<file path="src/rtl/cs_measure_accum_pkg.sv">
`default_nettype none
// ============================================================================
// Module   : cs_pkg
// Brief    : Shared constants, state type and width helper for the
//            compressed-sensing measurement path (acquisition and
//            reconstruction sides).
// Revision : 1.0 - initial release
// ============================================================================
package cs_pkg;

  // Q3.13 unsigned sample format delivered by the input-conditioning stage
  localparam int FRAC_BITS = 13;
  localparam int D_W       = 16;

  // Galois LFSR polynomial and per-frame seed used to generate Phi
  localparam logic [15:0] LFSR_TAPS = 16'hB400;
  localparam logic [15:0] LFSR_SEED = 16'hACE1;

  // Frame controller states
  typedef enum logic [0:0] {
    ST_ACCUM = 1'b0,
    ST_DRAIN = 1'b1
  } state_t;

  // Signed accumulator width that holds N * (2^d_w - 1) in either direction
  function automatic int acc_width(input int d_w, input int n);
    return d_w + 1 + $clog2(n);
  endfunction

endpackage
`default_nettype wire

</file>
<file path="src/rtl/cs_lfsr16.sv">
`default_nettype none
// ============================================================================
// Module   : cs_lfsr16
// Brief    : 16-bit Galois LFSR with synchronous load and step. Shared by
//            the measurement and reconstruction sides to regenerate Phi.
// Revision : 1.0 - initial release
// ============================================================================
module cs_lfsr16
  import cs_pkg::*;
#(
  parameter logic [15:0] TAPS      = LFSR_TAPS,
  parameter logic [15:0] RESET_VAL = LFSR_SEED
) (
  input  logic        clk,
  input  logic        rst,
  input  logic        load,
  input  logic        step,
  input  logic [15:0] seed,
  output logic [15:0] q
);

  logic [15:0] r_state;
  logic [15:0] w_next;

  // Galois step: shift right, fold the taps in when the outgoing bit is set
  assign w_next = (r_state >> 1) ^ (r_state[0] ? TAPS : 16'h0000);

  // Load has priority so a frame restart always begins from the seed
  always_ff @(posedge clk or posedge rst) begin
    if (rst) begin
      r_state <= RESET_VAL;
    end else if (load) begin
      r_state <= seed;
    end else if (step) begin
      r_state <= w_next;
    end
  end

  assign q = r_state;

endmodule
`default_nettype wire

</file>
<file path="src/rtl/cs_measure_accum.sv">
`default_nettype none
// ============================================================================
// Module   : cs_measure_accum
// Brief    : Forms M compressed-sensing measurements y = Phi*x over frames
//            of N Q3.13 samples, with Phi a +/-1 Bernoulli matrix taken from
//            an LFSR, then drains them over a valid/ready handshake.
// Revision : 1.0 - initial release
// ============================================================================
module cs_measure_accum #(
  parameter int          N         = 64,
  parameter int          M         = 16,
  parameter int          D_W       = 16,
  parameter int          ACC_W     = cs_pkg::acc_width(D_W, N),
  parameter logic [15:0] LFSR_SEED = 16'hACE1
) (
  input  logic                    clk,
  input  logic                    rst,
  input  logic                    en,
  input  logic [D_W-1:0]          d_in,
  input  logic                    flag_in,
  output logic signed [ACC_W-1:0] m_out,
  output logic                    m_valid,
  input  logic                    m_ready,
  output logic                    m_last,
  output logic                    busy,
  output logic                    drop_err
);

  import cs_pkg::*;

  localparam int C_IDX_W = (M > 1) ? $clog2(M) : 1;
  localparam int C_CNT_W = $clog2(N);

  localparam logic [C_IDX_W-1:0] C_LAST_IDX = C_IDX_W'(M - 1);
  localparam logic [C_IDX_W-1:0] C_IDX_ONE  = C_IDX_W'(1);
  localparam logic [C_CNT_W-1:0] C_CNT_LAST = C_CNT_W'(N - 1);
  localparam logic [C_CNT_W-1:0] C_CNT_ONE  = C_CNT_W'(1);

  state_t               r_state;
  logic [C_CNT_W-1:0]   r_cnt;
  logic [C_IDX_W-1:0]   r_idx;
  logic                 r_valid;
  logic                 r_drop;

  logic [15:0]             w_lfsr;
  logic                    w_accept;
  logic                    w_hs;
  logic                    w_last;
  logic                    w_final;
  logic signed [ACC_W-1:0] w_sample;
  logic signed [ACC_W-1:0] w_acc [M];

  assign w_accept = (r_state == ST_ACCUM) && en && flag_in;
  assign w_hs     = r_valid && m_ready;
  assign w_last   = (r_idx == C_LAST_IDX);
  assign w_final  = w_hs && w_last;

  // Unsigned sample widened with zeros so it is always a positive operand
  assign w_sample = $signed({{(ACC_W - D_W){1'b0}}, d_in});

  // Sign source: advances per accepted sample, reseeded when a frame ends
  cs_lfsr16 #(
    .TAPS      (LFSR_TAPS),
    .RESET_VAL (LFSR_SEED)
  ) u_lfsr (
    .clk  (clk),
    .rst  (rst),
    .load (w_final),
    .step (w_accept),
    .seed (LFSR_SEED),
    .q    (w_lfsr)
  );

  // One signed accumulator per measurement row; LFSR bit j picks add/subtract
  for (genvar j = 0; j < M; j++) begin : g_acc
    logic signed [ACC_W-1:0] r_acc;

    // Clear at end of drain, otherwise fold in each accepted sample
    always_ff @(posedge clk or posedge rst) begin
      if (rst) begin
        r_acc <= '0;
      end else if (w_final) begin
        r_acc <= '0;
      end else if (w_accept) begin
        r_acc <= w_lfsr[j] ? (r_acc - w_sample) : (r_acc + w_sample);
      end
    end

    assign w_acc[j] = r_acc;
  end

  // Frame controller: count samples in ACCUM, walk the drain index in DRAIN
  always_ff @(posedge clk or posedge rst) begin
    if (rst) begin
      r_state <= ST_ACCUM;
      r_cnt   <= '0;
      r_idx   <= '0;
      r_valid <= 1'b0;
    end else begin
      case (r_state)
        ST_ACCUM: begin
          if (w_accept) begin
            if (r_cnt == C_CNT_LAST) begin
              r_cnt   <= '0;
              r_idx   <= '0;
              r_valid <= 1'b1;
              r_state <= ST_DRAIN;
            end else begin
              r_cnt <= r_cnt + C_CNT_ONE;
            end
          end
        end
        ST_DRAIN: begin
          if (w_hs) begin
            if (w_last) begin
              r_idx   <= '0;
              r_valid <= 1'b0;
              r_state <= ST_ACCUM;
            end else begin
              r_idx <= r_idx + C_IDX_ONE;
            end
          end
        end
        default: begin
          r_state <= ST_ACCUM;
        end
      endcase
    end
  end

  // Sticky record of any sample strobe that arrived while draining
  always_ff @(posedge clk or posedge rst) begin
    if (rst) begin
      r_drop <= 1'b0;
    end else if ((r_state == ST_DRAIN) && en && flag_in) begin
      r_drop <= 1'b1;
    end
  end

  // m_valid and busy share the register that marks the DRAIN phase
  assign m_valid  = r_valid;
  assign busy     = r_valid;
  assign m_last   = r_valid && w_last;
  assign m_out    = r_valid ? w_acc[r_idx] : '0;
  assign drop_err = r_drop;

endmodule
`default_nettype wire

</file>
<file path="config.mk">
export PLATFORM = ihp-sg13g2
export DESIGN_NAME = cs_measure_accum
export DESIGN_NICKNAME = d
export VERILOG_FILES = /design/src/rtl/cs_measure_accum_pkg.sv /design/src/rtl/cs_lfsr16.sv /design/src/rtl/cs_measure_accum.sv
export SDC_FILE = /design/constraint.sdc
export NUM_CORES = 2
export LEC_CHECK = 0
export CAP_MARGIN = 20
export CORE_AREA = 25 25 279 535
export DETAILED_ROUTE_END_ITERATION = 12
export DIE_AREA = 0 0 304 560
export DONT_BUFFER_PORTS = 1
export GPL_ROUTABILITY_DRIVEN = 1
export GPL_TIMING_DRIVEN = 0
export HOLD_SLACK_MARGIN = 0.1
export PLACE_DENSITY = 0.8
export REMOVE_ABC_BUFFERS = 1
export SLEW_MARGIN = 0
export SYNTH_ARGS = -nofsm -noshare
export SYNTH_HDL_FRONTEND = slang
export SYNTH_HIERARCHICAL = 1
export SYNTH_SLANG_ARGS = --single-unit
</file>
<file path="constraint.sdc">
create_clock -name clk -period 8.1 [get_ports clk]
set_input_delay 0.405 -clock clk [delete_from_list [all_inputs] [get_ports clk]]
set_output_delay 0.405 -clock clk [all_outputs]
set_load 0.02 [all_outputs]
</file>
==> results.md <==
- Leakage: 3571 nW
- Hold path depth: 2
- Horiz. Die Dim: just over 300 um
- FMAX: between 150 and 200 MHz
- H-Tree Depth: 3
- Placer congestion estimate: between 0.5 and 0.6
- Fin area: between 70000 and 80000 sq um
- Worst path arrival time: roughly 5.4 ns
- Routed vias: 42760
- Cells on worst reg2reg path: 19
- Status: completed
- Setup Skew: 0.01383 ns
- Filler Cell Count: between 7000 and 8000
- Final #Nets: 5811
- Pins over their fanout limit: 0
- Die Y: between 500 and 600 um
- Worst Path Required: roughly 8.3 ns
- Drt wl/cell: 33.25 um
- Sequential Power Share: 54.6%
- Sw Share: ~18%
- Clock-pin transition on the worst setup and hold timing paths: around 0.03 ns
- Share of layout cells above drive strength 1: ~1.7%
- Largest area contributor in the netlist: dfrbpq_1
- Area Growth Syn to Fin: -0.1563%
- Core region area: ~130000 sq um
- Synthesis warning total: 4
- Rows: between 100 and 150
- Clock latency on the worst-skew pair: 0.31 ns
- Internal Pwr Total: 0.003931 W
- Critical Path Sink Type: register
- Clock power frac: between 30% and 40%
- TritonRoute pass-1 iters: 7
- Final Cycle Share: between 60 and 70%
- Number of global-route vias before repair: approximately 38000
- Critical path type: primary input to register
- Slew Viols, Final: 0
- Placement Setup Slack: 2.535 ns
- Initial Util: 59.69%
- Final Hold Viols: 0
- Simple-gate area share of the yosys netlist: roughly 28%
- Crit Path Max Fanout: 70
- I/O Buffers: 0
- Inserted Clock Buffers: 59
- Antenna violations before repair: 0
- Metal4 WL: between 30000 and 40000 um
- Worst slew pin tran: between 0.9 and 1 ns
- Unrepaired setup endpoints after global routing: false
- Ports: 48
- Hold buffer count at cts: 0
- Cell variety after synth: 42
- Post-CTS Setup Bufs: 0
- Antenna-violating nets left: 0
- Setup ws final: between 2 and 3 ns
- Mux contribution to synthesized area: under 10%
- CTS max path bufs: 3
- Final min period: around 5.2 ns
- Metal3 wire length: 65120 um
- Top_reg_cell synth: dfrbpq_1
- WL Metal2: 90960 um
- Compound-Gate Fraction of Synth Area: 14.29%
- DP Area: 73540 sq um
- Psw: 0.0008855 W
- Top cells by area, synth: dfrbpq_1 25%, xnor2_1 13%, nor2_1 9.4%
- Commonest cells in the netlist: 989 x nor2_1, 691 x xnor2_1, 690 x buf_1
- Mean post-synth cell area: about 13 sq um
- Total gr overflow: 0
- Peak VDD IR: 3.893 mV
- DR vias/cell: roughly 7.4
- Post-cts gate resize count: 0
- #FFs+latches synth: just under 400
- Drt drc: 0
- Max Cap Viol: 0
- XOR/XNOR share of the synthesized area: 14.87%
- Class of the worst hold path: primary input to register
- Power Density: 63.00 nW/um^2
- Top-count cell post-synth: nor2_1
- Die ar.: around 170000 sq um
- Max-slew headroom: between 60 and 70%
- Tapcells: 0
- Synthesized instance count: between 6000 and 7000
- Synthesized area: 76630 sq um
- Number of diodes: 0
- Post-DP HPWL: between 150000 and 200000 um
- Combinational family with the most area after synthesis: simple AND/OR/NAND/NOR gates
- Total wire length: between 150000 and 200000 um
- Sequential fraction of the synthesis area: between 20% and 30%
- CTS Root Cell: buf_16
- First-pass GRT wire length: between 200000 and 300000 um
- CTS tree: done
- Largest net degree at the start of global routing: about 70
- Clock Sinks: ~400
- Starting DRT DRC Count: around 4000
- Comb power frac: 6.9%
- Final setup violation count: 0
- Synth top area share: 25.38%
- Crit path launch type: primary input
- Total track usage: around 14%
[worst max-delay path: stages]
cell and delay, ns:
nor4_2 0.15, buf_1 0.22, buf_1 0.20, buf_1 0.25
nand4_1 0.47, buf_1 0.35, buf_1 0.24, nor4_2 0.16
buf_1 0.22, buf_1 0.28, nand2_1 0.36, nor2_1 0.44
buf_1 0.32, buf_1 0.25, nor2_1 0.12, nor3_1 0.13
nor2b_1 0.16, nand2b_1 0.09, nor2_1 0.09, inv_1 0.06
or3_1 0.13, mux2_1 0.12, mux2_1 0.13
[power by group through the flow]
stage          Sequential, W  Combinational [W]  Clock, W
6_report             0.00263           0.000333   0.00185
5_1_grt              0.00263           0.000362   0.00191
4_1_cts              0.00263           0.000326   0.00184
3_5_place_dp         0.00265           0.000324         0
3_3_place_gp         0.00273           0.000293         0
2_1_floorplan        0.00270           0.000240         0
[cell usage in the layout, fill, tap and decap left out, types with 55 or more instances in the layout]
| cell type | n |
|---|---|
| a21o_1 | 76 |
| a21oi_1 | 336 |
| a221oi_1 | 92 |
| a22oi_1 | 126 |
| and2_1 | 162 |
| and3_1 | 55 |
| buf_1 | 548 |
| buf_16 | 65 |
| dfrbpq_1 | 397 |
| inv_1 | 197 |
| mux2_1 | 125 |
| mux4_1 | 77 |
| nand2_1 | 368 |
| nand2b_1 | 78 |
| nand3_1 | 191 |
| nand4_1 | 72 |
| nor2_1 | 989 |
| nor2b_1 | 88 |
| nor3_1 | 178 |
| nor4_1 | 58 |
| o21ai_1 | 454 |
| or2_1 | 88 |
| xnor2_1 | 691 |
| xor2_1 | 94 |
[kinds of logic (layout without fill, tap and decap cells)]
group	after synthesis	in the layout
multiplexers	205	205
flip-flops	397	397
XOR/XNOR	785	785
AO/OA/AOI/OAI	1092	1092
AND/OR/NAND/NOR	2488	2488
buffers and inverters	1048	812
other	2	16
[metrics by stage]
| step | instances | util, % | total power [W] | TNS (ns) | hold slack (ns) |
|---|---|---|---|---|---|
| after floorplan | 5181 | - | 0.002942 | -322.69 | 0.2590 |
| after global placement | 5181 | 54.19 | 0.003020 | -4371.79 | 0.2698 |
| after detailed placement | 5729 | 57.28 | 0.002979 | 0 | 0.2811 |
| after CTS | 5795 | 59.60 | 0.004797 | 0 | 0.1283 |
| after global routing | 5795 | 59.60 | 0.004904 | 0 | 0.1108 |
| final | 5795 | 59.60 | 0.004820 | 0 | 0.2158 |
[area by class of cell]
cell class	count	area, sq um	area share [%]
clock buffer	66	2972	3.884
inverter	198	1080	1.411
multi-input combinational	4570	48920	63.93
sequential	397	19450	25.42
tie	16	116.1	0.1518
timing repair buffer	548	3977	5.198
[metal layers]
| metal | up-vias | share of wire [%] | GRT usage, % |
|---|---|---|---|
| Metal3 | 3262 | 34 | 16.62 |
| Metal2 | 19560 | 47 | 38.71 |
| Metal4 | 66 | 19 | 5.283 |
| Metal5 | - | 0.12 | 0 |
| Metal1 | 19870 | - | - |
[sequential cells by signal, indices dropped and copies added (netlist names)]
register	cells
r_state	1
r_idx	4
g_acc.r_acc	368
busy	1
r_cnt	6
drop_err	1
u_lfsr/q	16
[worst paths after layout]
kind / startpoint / endpoint / slack (ns)
max: d_in[1] / g_acc[7].r_acc[22]$_DFFE_PP0P_ / 2.88
min: flag_in / drop_err$_DFFE_PP0P_ / 0.22
max reg2reg: u_lfsr/q[11]$_DFFE_PP1P_ / g_acc[11].r_acc[19]$_DFFE_PP0P_ / 3.91
min reg2reg: r_cnt[4]$_DFFE_PP0P_ / r_cnt[4]$_DFFE_PP0P_ / 0.28
max in group asynchronous: rst / g_acc[11].r_acc[21]$_DFFE_PP0P_ / 6.43
min in group asynchronous: rst / u_lfsr/q[8]$_DFFE_PP0P_ / 0.55
Power figures use the tool's default switching activity.
